## config.mk

```make
export PLATFORM = ihp-sg13g2
export DESIGN_NAME = kicp_sram_arbiter
export DESIGN_NICKNAME = d
export VERILOG_FILES = /design/src/rtl/kicp_sram_arbiter_pkg.sv /design/src/rtl/kicp_sram_arbiter_rr_pick.sv /design/src/rtl/kicp_sram_arbiter.sv
export SDC_FILE = /design/constraint.sdc
export NUM_CORES = 1
export LEC_CHECK = 0
export ABC_AREA = 0
export BUFFER_PORTS_ARGS = -buffer_cell sg13g2_buf_2
export CORE_ASPECT_RATIO = 1.1
export CORE_MARGIN = 20
export CORE_UTILIZATION = 44
export DETAILED_ROUTE_END_ITERATION = 8
export PLACE_DENSITY = 0.75
export SLEW_MARGIN = 10
export SYNTH_ARGS = -nofsm -noshare
export SYNTH_HDL_FRONTEND = slang
export SYNTH_SLANG_ARGS = --single-unit
```

## constraint.sdc

```tcl
create_clock -name clk -period 1.6 [get_ports clk]
set_input_delay 0.32 -clock clk [delete_from_list [all_inputs] [get_ports clk]]
set_output_delay 0.32 -clock clk [all_outputs]
set_load 0.01 [all_outputs]
```

## src/rtl/kicp_sram_arbiter_pkg.sv

```systemverilog
// Shared definitions for the KICP SRAM arbiter slice.
//   - mem_op encodings used by every requester
//   - SRAM word-address width
//   - requester indices
//   - arbiter FSM state type
`ifndef KICP_SRAM_AWIDTH
`define KICP_SRAM_AWIDTH 8
`endif

package kicp_defs;

    localparam int KICP_SRAM_AWIDTH = `KICP_SRAM_AWIDTH;

    localparam logic [1:0] MEMOP_NONE  = 2'b00;
    localparam logic [1:0] MEMOP_READ  = 2'b01;
    localparam logic [1:0] MEMOP_WRITE = 2'b11;

    localparam logic [1:0] REQ_HOST  = 2'd0;
    localparam logic [1:0] REQ_MMUL  = 2'd1;
    localparam logic [1:0] REQ_MCONV = 2'd2;

    typedef enum logic [1:0] {
        ST_IDLE  = 2'd0,
        ST_ISSUE = 2'd1,
        ST_WAIT  = 2'd2,
        ST_DONE  = 2'd3
    } arb_state_t;

    // 2'b10 is not a legal op and is treated exactly like idle.
    function automatic logic op_valid(input logic [1:0] op);
        return (op == MEMOP_READ) || (op == MEMOP_WRITE);
    endfunction

endpackage

```

## src/rtl/kicp_sram_arbiter_rr_pick.sv

```systemverilog
// kicp_rr_pick: combinational rotating priority encoder.
// Ports:
//   i_valid       per-requester valid request
//   i_last_grant  index of the most recent grant (search starts after it)
//   o_grant       winning requester index
//   o_any_valid   at least one requester is valid
// With HOST_PRIO=1 requester 0 (the host) pre-empts the rotation.
module kicp_rr_pick #(
    parameter int NREQ      = 3,
    parameter bit HOST_PRIO = 1'b1
) (
    input  logic [NREQ-1:0] i_valid,
    input  logic [1:0]      i_last_grant,
    output logic [1:0]      o_grant,
    output logic            o_any_valid
);

    logic w_found;
    int   w_idx;

    always_comb begin
        o_grant     = 2'd0;
        o_any_valid = |i_valid;
        w_found     = 1'b0;
        w_idx       = 0;

        // Host index is 0; it wins outright when host priority is enabled.
        if (HOST_PRIO && i_valid[0]) begin
            o_grant = 2'd0;
            w_found = 1'b1;
        end

        // Search last_grant+1, last_grant+2, ... wrapping modulo NREQ.
        // With host priority the host is already known idle here, so the
        // same rotation covers requesters 1..NREQ-1 only.
        for (int off = 1; off <= NREQ; off++) begin
            w_idx = (int'(i_last_grant) + off) % NREQ;
            for (int j = 0; j < NREQ; j++) begin
                if (!w_found && (j == w_idx) && i_valid[j]) begin
                    o_grant = 2'(j);
                    w_found = 1'b1;
                end
            end
        end
    end

endmodule

```

## src/rtl/kicp_sram_arbiter.sv

```systemverilog
// kicp_sram_arbiter: fixed-latency arbiter for the single-port RAM256 macro.
// Ports:
//   clk, reset          system clock, synchronous active-high reset
//   req_op_i            per-requester mem_op (2 bits each)
//   req_addr_i          per-requester word address
//   req_wdata_i         per-requester write data
//   req_done_o          one-cycle completion pulse to the granted requester
//   rdata_o             read data, updated when a read completes
//   sram_*              RAM256 EN0 / WE0 / A0 / Di0 / Do0
//   busy_o              an operation is in flight
//   grant_o             current / last granted requester
//
// state    | meaning
// ---------+----------------------------------------------------------
// ST_IDLE  | sample requests, pick a winner, load SRAM command regs
// ST_ISSUE | macro samples EN/WE/A/Di at the end of this cycle
// ST_WAIT  | macro output valid; capture read data, arm done pulse
// ST_DONE  | done pulse visible; requester drops its op at this edge
module kicp_sram_arbiter
    import kicp_defs::*;
#(
    parameter int NREQ      = 3,
    parameter int AWIDTH    = KICP_SRAM_AWIDTH,
    parameter int DWIDTH    = 32,
    parameter bit HOST_PRIO = 1'b1
) (
    input  logic                     clk,
    input  logic                     reset,
    input  logic [2*NREQ-1:0]        req_op_i,
    input  logic [AWIDTH*NREQ-1:0]   req_addr_i,
    input  logic [DWIDTH*NREQ-1:0]   req_wdata_i,
    output logic [NREQ-1:0]          req_done_o,
    output logic [DWIDTH-1:0]        rdata_o,
    output logic                     sram_en_o,
    output logic [3:0]               sram_we_o,
    output logic [AWIDTH-1:0]        sram_addr_o,
    output logic [DWIDTH-1:0]        sram_wdata_o,
    input  logic [DWIDTH-1:0]        sram_rdata_i,
    output logic                     busy_o,
    output logic [1:0]               grant_o
);

    arb_state_t          r_state;
    arb_state_t          w_state_nxt;
    logic [1:0]          r_last_grant;
    logic [1:0]          r_grant;
    logic                r_is_read;
    logic                r_sram_en;
    logic [3:0]          r_sram_we;
    logic [AWIDTH-1:0]   r_sram_addr;
    logic [DWIDTH-1:0]   r_sram_wdata;
    logic [DWIDTH-1:0]   r_rdata;
    logic [NREQ-1:0]     r_done;

    logic [NREQ-1:0]     w_valid;
    logic [1:0]          w_pick;
    logic                w_any_valid;
    logic [1:0]          w_sel_op;
    logic [AWIDTH-1:0]   w_sel_addr;
    logic [DWIDTH-1:0]   w_sel_wdata;
    logic                w_sel_write;
    logic [NREQ-1:0]     w_grant_onehot;
    logic                w_load;
    logic                w_capture;
    logic                w_pulse;

    always_comb begin
        for (int j = 0; j < NREQ; j++) begin
            w_valid[j] = op_valid(req_op_i[2*j +: 2]);
        end
    end

    kicp_rr_pick #(
        .NREQ      (NREQ),
        .HOST_PRIO (HOST_PRIO)
    ) u_pick (
        .i_valid      (w_valid),
        .i_last_grant (r_last_grant),
        .o_grant      (w_pick),
        .o_any_valid  (w_any_valid)
    );

    always_comb begin
        w_sel_op    = MEMOP_NONE;
        w_sel_addr  = '0;
        w_sel_wdata = '0;
        for (int j = 0; j < NREQ; j++) begin
            if (int'(w_pick) == j) begin
                w_sel_op    = req_op_i[2*j +: 2];
                w_sel_addr  = req_addr_i[AWIDTH*j +: AWIDTH];
                w_sel_wdata = req_wdata_i[DWIDTH*j +: DWIDTH];
            end
        end
        w_sel_write = (w_sel_op == MEMOP_WRITE);
    end

    always_comb begin
        for (int j = 0; j < NREQ; j++) begin
            w_grant_onehot[j] = (int'(r_grant) == j);
        end
    end

    always_comb begin
        w_state_nxt = r_state;
        w_load      = 1'b0;
        w_capture   = 1'b0;
        w_pulse     = 1'b0;
        case (r_state)
            ST_IDLE: begin
                if (w_any_valid) begin
                    w_load      = 1'b1;
                    w_state_nxt = ST_ISSUE;
                end
            end
            ST_ISSUE: w_state_nxt = ST_WAIT;
            ST_WAIT: begin
                w_pulse     = 1'b1;
                w_capture   = r_is_read;
                w_state_nxt = ST_DONE;
            end
            ST_DONE:  w_state_nxt = ST_IDLE;
            default:  w_state_nxt = ST_IDLE;
        endcase
    end

    always_ff @(posedge clk) begin
        if (reset) begin
            r_state <= ST_IDLE;
        end else begin
            r_state <= w_state_nxt;
        end
    end

    always_ff @(posedge clk) begin
        if (reset) begin
            r_last_grant <= 2'(NREQ - 1);
            r_grant      <= 2'd0;
            r_is_read    <= 1'b0;
            r_sram_en    <= 1'b0;
            r_sram_we    <= 4'h0;
            r_sram_addr  <= '0;
            r_sram_wdata <= '0;
            r_rdata      <= '0;
            r_done       <= '0;
        end else begin
            // EN/WE are high only in the ISSUE cycle that follows a load.
            r_sram_en <= w_load;
            r_sram_we <= (w_load && w_sel_write) ? 4'hF : 4'h0;
            if (w_load) begin
                r_sram_addr  <= w_sel_addr;
                r_grant      <= w_pick;
                r_last_grant <= w_pick;
                r_is_read    <= !w_sel_write;
                if (w_sel_write) begin
                    r_sram_wdata <= w_sel_wdata;
                end
            end
            if (w_capture) begin
                r_rdata <= sram_rdata_i;
            end
            r_done <= w_pulse ? w_grant_onehot : '0;
        end
    end

    // Reset kills the macro strobes in the reset cycle itself, not one later.
    assign sram_en_o    = r_sram_en & ~reset;
    assign sram_we_o    = r_sram_we & {4{~reset}};
    assign sram_addr_o  = r_sram_addr;
    assign sram_wdata_o = r_sram_wdata;
    assign rdata_o      = r_rdata;
    assign req_done_o   = r_done;
    assign busy_o       = (r_state != ST_IDLE);
    assign grant_o      = r_grant;

endmodule

```

# After elaboration in Yosys (flattened, before gate mapping)
# Index checks and enable logic that the tools add are counted.
# classes
eq_ne,21
n_addsub,3
reduce_logical,42
mux,33
div,3
bitwise_logic,4
# ops
cell,count
equality test 2 x 32 -> 1 bit (first input constant),3
equality test 3 x 32 -> 1 bit (first input constant),3
zero test 32 bit,3
remainder unit 32 x 3 -> 32 bit (second input constant),3
2-to-1 mux 32 bit,3
2-to-1 mux 8 bit,3
2-to-1 mux 2 bit,11
equality test 2 bit (second input constant),10
logical AND 1 bit,19
2-to-1 mux 1 bit,14
zero test 1 bit,10
equality test 2 x 1 -> 1 bit (second input constant),4
case mux 2 bit (4 select lines),1
adder 2 x 2 -> 3 bit (second input constant),2
zero test 2 bit,3
AND 4 bit,1
2-to-1 mux 4 bit,1
adder 2 x 1 -> 3 bit (second input constant),1
logical OR 1 bit,3
OR reduction 3 bit,1
inequality test 2 x 1 -> 1 bit (second input constant),1
inverter 1 bit,2
AND reduction 2 bit,1
nonzero test 2 bit,1
other kinds (2),2
# totals
reg_bits,87
output_inout_bits,83
input_bits,160
elab_cells,116

# Longest topological paths before layout
# Gate-level depths: netlist of run 1.
# depth
ltp_word,46
depth_mapped,8
ltp_nobuf,6

# Hierarchy
# Synthesis of run 1 repeated with hierarchy kept, for this count alone.
# unflattened
hier_cells,434
hier_area_um2,7763.8
# by_module_without_submodules
mod,area_each_um2,instances,seq_area_each_um2,cells_per_inst
kicp_sram_arbiter,7687.6,1,4066.1,427
kicp_rr_pick,76.2,1,0.0,7

# Worst setup path before layout of run 1
# OpenSTA, ideal clock, no wires.
# synth_timing
path_kind,input port to flip-flop
startpoint,input req_op_i[4]
endpoint,register r_sram_wdata[12] (netlist: sram_wdata_o[12])
path_slack_ns,0.402
arrival_ns,1.082
stages,7
t_required_ns,1.483
path_buffers,2
cell_sequence,nand3b_1 -> and3_1 -> a21o_1 -> a221oi_1 -> buf_4 -> buf_8 -> a21o_1
# synth_between
elab_chain_len,34
word_cells_on_any_way,49
# synth_rtl
element,line_no,rtl
start: declaration,kicp_sram_arbiter.sv:29,"input logic [2*NREQ-1:0] req_op_i,"
equality test 2 x 1 -> 1 bit or equality test 2 bit (tied branches),kicp_sram_arbiter_pkg.sv:31,return (op == MEMOP_READ) || (op == MEMOP_WRITE);
logical OR 1 bit,kicp_sram_arbiter_pkg.sv:31,
logical AND 1 bit,kicp_sram_arbiter_rr_pick.sv:39,if (!w_found && (j == w_idx) && i_valid[j]) begin
2-to-1 mux 1 bit,kicp_sram_arbiter_rr_pick.sv:39,
zero test 1 bit,kicp_sram_arbiter_rr_pick.sv:39,
logical AND 1 bit (2 in a row),kicp_sram_arbiter_rr_pick.sv:39,
2-to-1 mux 1 bit,kicp_sram_arbiter_rr_pick.sv:39,
zero test 1 bit,kicp_sram_arbiter_rr_pick.sv:39,
[14 not listed],-,
2-to-1 mux 1 bit,kicp_sram_arbiter_rr_pick.sv:39,
zero test 1 bit,kicp_sram_arbiter_rr_pick.sv:39,
logical AND 1 bit (2 in a row),kicp_sram_arbiter_rr_pick.sv:39,
2-to-1 mux 2 bit,kicp_sram_arbiter_rr_pick.sv:39,
zero test 2 bit,kicp_sram_arbiter.sv:88,if (int'(w_pick) == j) begin
2-to-1 mux 2 bit (3 in a row),kicp_sram_arbiter.sv:88,
equality test 2 bit,kicp_sram_arbiter.sv:94,w_sel_write = (w_sel_op == MEMOP_WRITE);
AND reduction 2 bit (no source line),-,
end signal: assignment,kicp_sram_arbiter.sv:155,r_sram_wdata <= w_sel_wdata;
end: declaration,kicp_sram_arbiter.sv:51,logic [DWIDTH-1:0] r_sram_wdata;
# Several ways; a longest one is shown, not always the timed one.
# A chain may end at the register's enable or synchronous reset.

# Worst setup path after layout of run 1
# layout_timing
startpoint,register r_last_grant[0]
endpoint,register r_sram_wdata[13] (netlist: sram_wdata_o[13])
# layout_between
elab_chain_len,44
word_cells_on_any_way,68
# layout_rtl
element,line_no,rtl
start: declaration,kicp_sram_arbiter.sv:45,logic [1:0] r_last_grant;
start signal: assignment,kicp_sram_arbiter.sv:136,r_last_grant <= 2'(NREQ - 1);
start signal: assignment,kicp_sram_arbiter.sv:152,r_last_grant <= w_pick;
adder 2 x 1 -> 3 bit,kicp_sram_arbiter_rr_pick.sv:37,w_idx = (int'(i_last_grant) + off) % NREQ;
remainder unit 32 x 3 -> 32 bit,kicp_sram_arbiter_rr_pick.sv:37,
zero test 32 bit,kicp_sram_arbiter_rr_pick.sv:39,
logical AND 1 bit (2 in a row),kicp_sram_arbiter_rr_pick.sv:39,
2-to-1 mux 1 bit,kicp_sram_arbiter_rr_pick.sv:39,
zero test 1 bit,kicp_sram_arbiter_rr_pick.sv:39,
logical AND 1 bit (2 in a row),kicp_sram_arbiter_rr_pick.sv:39,
2-to-1 mux 1 bit,kicp_sram_arbiter_rr_pick.sv:39,
[23 not listed],-,
2-to-1 mux 1 bit,kicp_sram_arbiter_rr_pick.sv:39,
zero test 1 bit,kicp_sram_arbiter_rr_pick.sv:39,
logical AND 1 bit (2 in a row),kicp_sram_arbiter_rr_pick.sv:39,
2-to-1 mux 2 bit *,kicp_sram_arbiter_rr_pick.sv:39,
zero test 2 bit,kicp_sram_arbiter.sv:88,
2-to-1 mux 2 bit (3 in a row),kicp_sram_arbiter.sv:88,
equality test 2 bit,kicp_sram_arbiter.sv:94,
AND reduction 2 bit (no source line),-,
# Mark *: on every way between the ends. The rest lies on a longest branch, timed or not.

==> results of run 1 <==
==> critical path: cells and delay by family, from the launching register on <==
kind,cells,cell delay [ns]
AOI/OAI and AO/OA,2,0.16
buffers and inverters,3,0.51
DFF,1,0.23
and+or+nand+nor,3,0.39
==> worst paths after layout <==
check | end | depth (start not counted)
worst max register to register | sram_wdata_o[13] | 8
worst min-delay path | rdata_o[31] | 3
worst min register to register | rdata_o[31] | 2
worst max-delay path | sram_wdata_o[13] | 8
==> layer usage <==
layer | vias up | global-route usage, % | wire [µm]
Metal3 | 106 | 16.2 | 10000
Metal4 | 8 | 0.0153 | 784
Metal1 | 2306 | - | -
Metal5 | - | 0 | 32
Metal2 | 2002 | 23.4 | 10800
==> final cells by class <==
cell class	instances	area, µm²
Fill cell	865	5630
Inverter	10	54.4
Multi-Input combinational cell	304	3070
Sequential cell	83	4070
Timing Repair Buffer	307	2690
Clock inverter	13	70.8
Clock buffer	17	392
Tie cell	83	602
==> Yosys cell counts <==
cell type,count
sg13g2_nor3_1,32
sg13g2_buf_2,10
sg13g2_nor2_2,1
sg13g2_nand2b_1,5
sg13g2_dfrbpq_1,83
sg13g2_and3_1,33
sg13g2_a21o_1,28
sg13g2_nand3b_1,6
sg13g2_xnor2_1,1
sg13g2_inv_1,10
sg13g2_a22oi_1,5
sg13g2_nand3_1,1
sg13g2_tiehi,1
sg13g2_buf_1,30
sg13g2_buf_8,4
sg13g2_nor2_1,4
sg13g2_nand2_1,80
sg13g2_or2_1,1
sg13g2_nor2b_1,5
sg13g2_and2_1,4
sg13g2_buf_4,2
sg13g2_a21oi_2,1
sg13g2_a21oi_1,47
sg13g2_o21ai_1,13
sg13g2_a221oi_1,37
==> cells in the final DEF (no fill, tap or decap), types with 23 or more instances in the layout <==
master | synthesis | routed
sg13g2_tiehi | 1 | 83
sg13g2_buf_1 | 30 | 60
sg13g2_a221oi_1 | 37 | 37
sg13g2_a21oi_1 | 47 | 47
sg13g2_dfrbpq_1 | 83 | 83
sg13g2_inv_1 | 10 | 23
sg13g2_nand2_1 | 80 | 80
sg13g2_a21o_1 | 28 | 28
sg13g2_buf_2 | 10 | 246
sg13g2_nor3_1 | 32 | 32
sg13g2_and3_1 | 33 | 33
==> kinds of logic (layout without fill, tap and decap cells) <==
logic type	count (synthesis)	count (layout)	synth area share, %
other cells	1	83	0.0951
xor+xnor	1	1	0.190
compound gates	131	131	19.7
flops	83	83	53.3
simple gates	172	172	20.3
buf+inv	56	347	6.37
==> sequential cells by signal, indices dropped and copies added (netlist names), 2 cells and up <==
register,count
r_state,2
req_done_o,3
rdata_o,32
sram_addr_o,8
sram_wdata_o,32
r_last_grant,2
==> power breakdown <==
group | switching, mW | internal, mW
clock network | 0.550 | 0.778
registers | 0.0433 | 2.97
logic | 0.326 | 0.299
==> through the flow <==
step / hold slack [ns] / util [%] / instances / power (mW) / setup slack (ns)
finish: 0.157 / 66.1 / 817 / 4.96 / 0.212
global route: 0.125 / 66.1 / 817 / 5.15 / 0.0949
CTS: 0.136 / 66.1 / 817 / 4.99 / 0.241
detailed placement: 0.291 / 63.3 / 787 / 3.66 / 0.0945
global placement: 0.285 / 63.3 / 787 / 3.65 / 0.160
floorplan: 0.296 / - / 526 / 3.35 / 0.402
==> flow_summary.ini, run 1 <==
[outcome]
status = finished, violations left
failed_checks = max-fanout violations

[worst_hold_path]
hold_path.startpoint = sram_rdata_i[31]
timing.hold.worst.class = in2reg

[synth]
post-synth-top-area-fraction_pct = 53.3
yosysWarnings = 1
post_synth_inst_count = 444
syn-cell-area_um2 = 7630
yosysUniqueCellTypes = 25
synthTopCellsByArea = sg13g2_dfrbpq_1, sg13g2_nand2_1, sg13g2_a221oi_1, sg13g2_a21oi_1, sg13g2_and3_1
synth_top_cell_by_area = sg13g2_dfrbpq_1
synth-seq-area-share_pct = 53.3
avgSynthCellArea_um2 = 17.2
synth_seq_cells = 83

[routing]
number_of_search_and_repair_iterations_in_the_first_detailed_routing_pass = 4
drt-total-wl_um = 21600
drt_iter0_drc = 206
antenna_left = 0
drt-wirelength-per-cell_um = 26.4
viasPerCell = 5.41
drc_violation_count_after_routing = 0
route.vias.total = 4422

[clock_tree]
cts_resized = 0
clk_latency_ns = 0.33
tritoncts = built
ctsRootBufferMaster = sg13g2_buf_4
clock_path_buffers = 2
cts.hold.buffers_added = 0
tritoncts_num_sinks = 83
clk_pin_slew_ns = 0.03
htree_levels = 4
post_cts.repair.setup_buffers = 0
numCtsBuffers = 17

[timing]
report.final.setup_viol = 0
finalSetupTns_ns = 0
max_slew_margin_pct = 90.4
grt_setup_unrepaired = no
min_period_ns = 1.39
final_hold_viol_count = 0
clk_skew_ns = 0.00352
achievable-frequency_mhz = 720
finalMaxSlewViolations = 0
final_min_period_over_clock_period_pct = 86.8
drv_fanout = 1
tightestPinTransition_ns = 0.240

[finish]
design_area_um2 = 10900
syn_to_final_growth_pct = 43.5
final_layout_size_suffix_gt1_share_pct = 32.6
antenna_cells_inserted = 0
num-nets-final = 966

[grt]
grt_first_pass_wirelength_um = 32000
vias_in_the_first_global_route = 4680
antenna_found_initial = 0
grt_max_degree = 17
gr-total-overflow = 0
globalRouteTotalUtil_pct = 9.73

[critical_path]
cp_slowest_cell = sg13g2_dfrbpq_1
most_used_cell_cp = sg13g2_buf_1
regToRegSetupSlack_ns = 0.21
critical_path_required_time_ns = 1.81
cp_max_fo = 8
worstPathCellList = nand3b_1 > buf_1 > buf_1 > buf_1 > and3_1 > a221oi_1 > nor3_1 > a21o_1
critical_path_arrival_ns = 1.60
timing.critical_path.slowest_cell_delay_ns = 0.23
criticalPathCategory = reg2reg
start_kind = flip-flop
timing.critical_path.to_type = flip-flop
timing.rr.start = r_last_grant[0]
startpoint = r_last_grant[0]

[floorplanning]
design.core.area_um2 = 16600
design.die.area_um2 = 29500
taps = 0
rows = 35
pin_count = 243
chipWidth_um = 166
initial_core_util_pct = 46.0
die_h_um = 178

[power_and_ir_drop]
cellPowerDensity_nw_per_um2 = 453
leakage_power_nw = 411
vdd_drop_max_uv = 7960

[job]
maxCapViolCount = 0

[place]
placedInstanceArea_um2 = 10500
io_buffers = 242
hpwl_um = 18300
gp_congestion = 0.625
Power figures use the tool's default switching activity.
==> run 2: changes to the inputs <==
- MAX_ROUTING_LAYER: not set -> Metal4
- RECOVER_POWER: not set -> 100
- SETUP_SLACK_MARGIN: not set -> 0.15
==> run 2 against run 1 <==
Largest power group unchanged. Utilization fell by 1.1 points. First-iteration DRC count rose by 10%. Flip-flop and latch count did not move. Critical endpoint unchanged. The flow still finishes with violations (max-fanout violations). Power fell by 0.69%.
==> flow_summary.ini, run 2 (same netlist as run 1, synthesis figures left out) <==
[timing]
finalSetupTns_ns = 0
final_min_period_over_clock_period_pct = 85.7
achievable-frequency_mhz = 729
tightestPinTransition_ns = 0.204
finalMaxSlewViolations = 0
clk_skew_ns = 0.00486
final_hold_viol_count = 0
min_period_ns = 1.37
grt_setup_unrepaired = yes
report.final.setup_viol = 0
drv_fanout = 1
finalHoldWorstSlack_ns = 0.154
max_slew_margin_pct = 91.9

[grt]
antenna_found_initial = 0
gr-total-overflow = 0
vias_in_the_first_global_route = 4731
grt_first_pass_wirelength_um = 32100
grt_max_degree = 17
globalRouteTotalUtil_pct = 13.5

[place]
io_buffers = 242
gp_congestion = 0.787
hpwl_um = 18300

[power_and_ir_drop]
vdd_drop_max_uv = 7530
cellPowerDensity_nw_per_um2 = 458
leakage_power_nw = 409

[worst_hold_path]
timing.hold.worst.class = in2reg

[clock_tree]
htree_levels = 4
clk_latency_ns = 0.33
tritoncts = built
ctsRootBufferMaster = sg13g2_buf_4
tritoncts_num_sinks = 83
clock_path_buffers = 2
clk_pin_slew_ns = 0.03
numCtsBuffers = 17

[floorplanning]
taps = 0
die_h_um = 178
initial_core_util_pct = 46.0
rows = 35
design.die.area_um2 = 29500
design.core.area_um2 = 16600
pin_count = 243
chipWidth_um = 166

[finish]
num-nets-final = 966
seq_area_um2 = 4070
final_common_cell = sg13g2_buf_2
final.fill_count = 910
antenna_cells_inserted = 0
syn_to_final_growth_pct = 41.1
final_layout_size_suffix_gt1_share_pct = 21.8
multi_input_area_um2 = 3060
mostFrequentLayoutCells = sg13g2_buf_2, sg13g2_buf_1, sg13g2_dfrbpq_1, sg13g2_tiehi, sg13g2_nand2_1

[routing]
drt-wirelength-per-cell_um = 26.3
drc_violation_count_after_routing = 0
number_of_search_and_repair_iterations_in_the_first_detailed_routing_pass = 4
drt_iter0_drc = 227
drt-total-wl_um = 21500
antenna_left = 0
viasPerCell = 5.41
route.vias.total = 4419

[critical_path]
critical_path_required_time_ns = 1.82
critical_path_arrival_ns = 1.59
start_kind = flip-flop
cp_max_fo = 8
timing.critical_path.to_type = flip-flop
criticalPathCategory = reg2reg

[outcome]
failed_checks = max-fanout violations
status = finished, violations left

[job]
maxCapViolCount = 0
==> run 2: cell types whose count changed in the layout (fill, tap and decap cells not counted) <==
cell and delta:
sg13g2_buf_2 -85, sg13g2_buf_1 +86, sg13g2_nor2_1 +1, sg13g2_nor2_2 -1, sg13g2_buf_8 -1, sg13g2_a21oi_1 +1, sg13g2_a21oi_2 -1
==> run 2: metal layers <==
metal   up-vias  routed length (µm)  part of all wire, %  global-route usage, %
Metal1     2301                   -                    -                      -
Metal2     2018               11000                   51                   23.7
Metal3      100                9970                   46                   16.0
Metal4        0                 455                  2.1                 0.0153
Metal5        -                   0                    0                      -
==> run 2: final cells by class <==
class	count	share of cell area (%)
tie cells	83	5.59
flip-flops and latches	83	37.8
inverters	10	0.505
repair buffers	307	23.4
clock inverters	13	0.657
clock buffers	17	3.64
multi-input cells	304	28.4
==> run 2: power by group <==
group / internal (mW) / total [mW] / switching, mW
sequential: 2.97 / 3.01 / 0.0414
clock: 0.778 / 1.33 / 0.549
combinational: 0.268 / 0.595 / 0.326
total: 4.01 / 4.93 / 0.916
==> run 2: final timing paths <==
check / from / endpoint / slack (ns) / cells after the start
min reg2reg: rdata_o[16] / rdata_o[16] / 0.30 / 2
max reg2reg: r_last_grant[0] / sram_wdata_o[13] / 0.23 / 7
max: r_last_grant[0] / sram_wdata_o[13] / 0.23 / 7
min: sram_rdata_i[31] / rdata_o[31] / 0.15 / 3
==> run 2: through the flow <==
stage               power [mW]  std cells  util, %  setup WS, ns  area (µm²)
finish                    4.93        817     65.0         0.229       10800
global route              5.11        817     65.0        0.0816       10800
CTS                       4.99        817     66.1         0.241       10900
detailed placement        3.66        787     63.3        0.0945       10500
global placement          3.65        787     63.3         0.160       10500
floorplan                 3.35        526        -         0.402        8230
==> run 2: what timing repair did <==
item                                   4_1_cts  5_1_grt
gates resized for setup                      0        2
setup buffers                                0        0
setup endpoints to repair                    0       17
hold buffers                                 0        0
endpoints found under the hold margin        0        0
==> run 2: worst max-delay path, stage by stage (launching register included) <==
cell             delay, ns
sg13g2_dfrbpq_1       0.24
sg13g2_nand2b_1       0.09
sg13g2_a21oi_1        0.15
sg13g2_buf_1          0.20
sg13g2_buf_1          0.20
sg13g2_a221oi_1       0.12
sg13g2_nor3_1         0.14
sg13g2_a21o_1         0.11
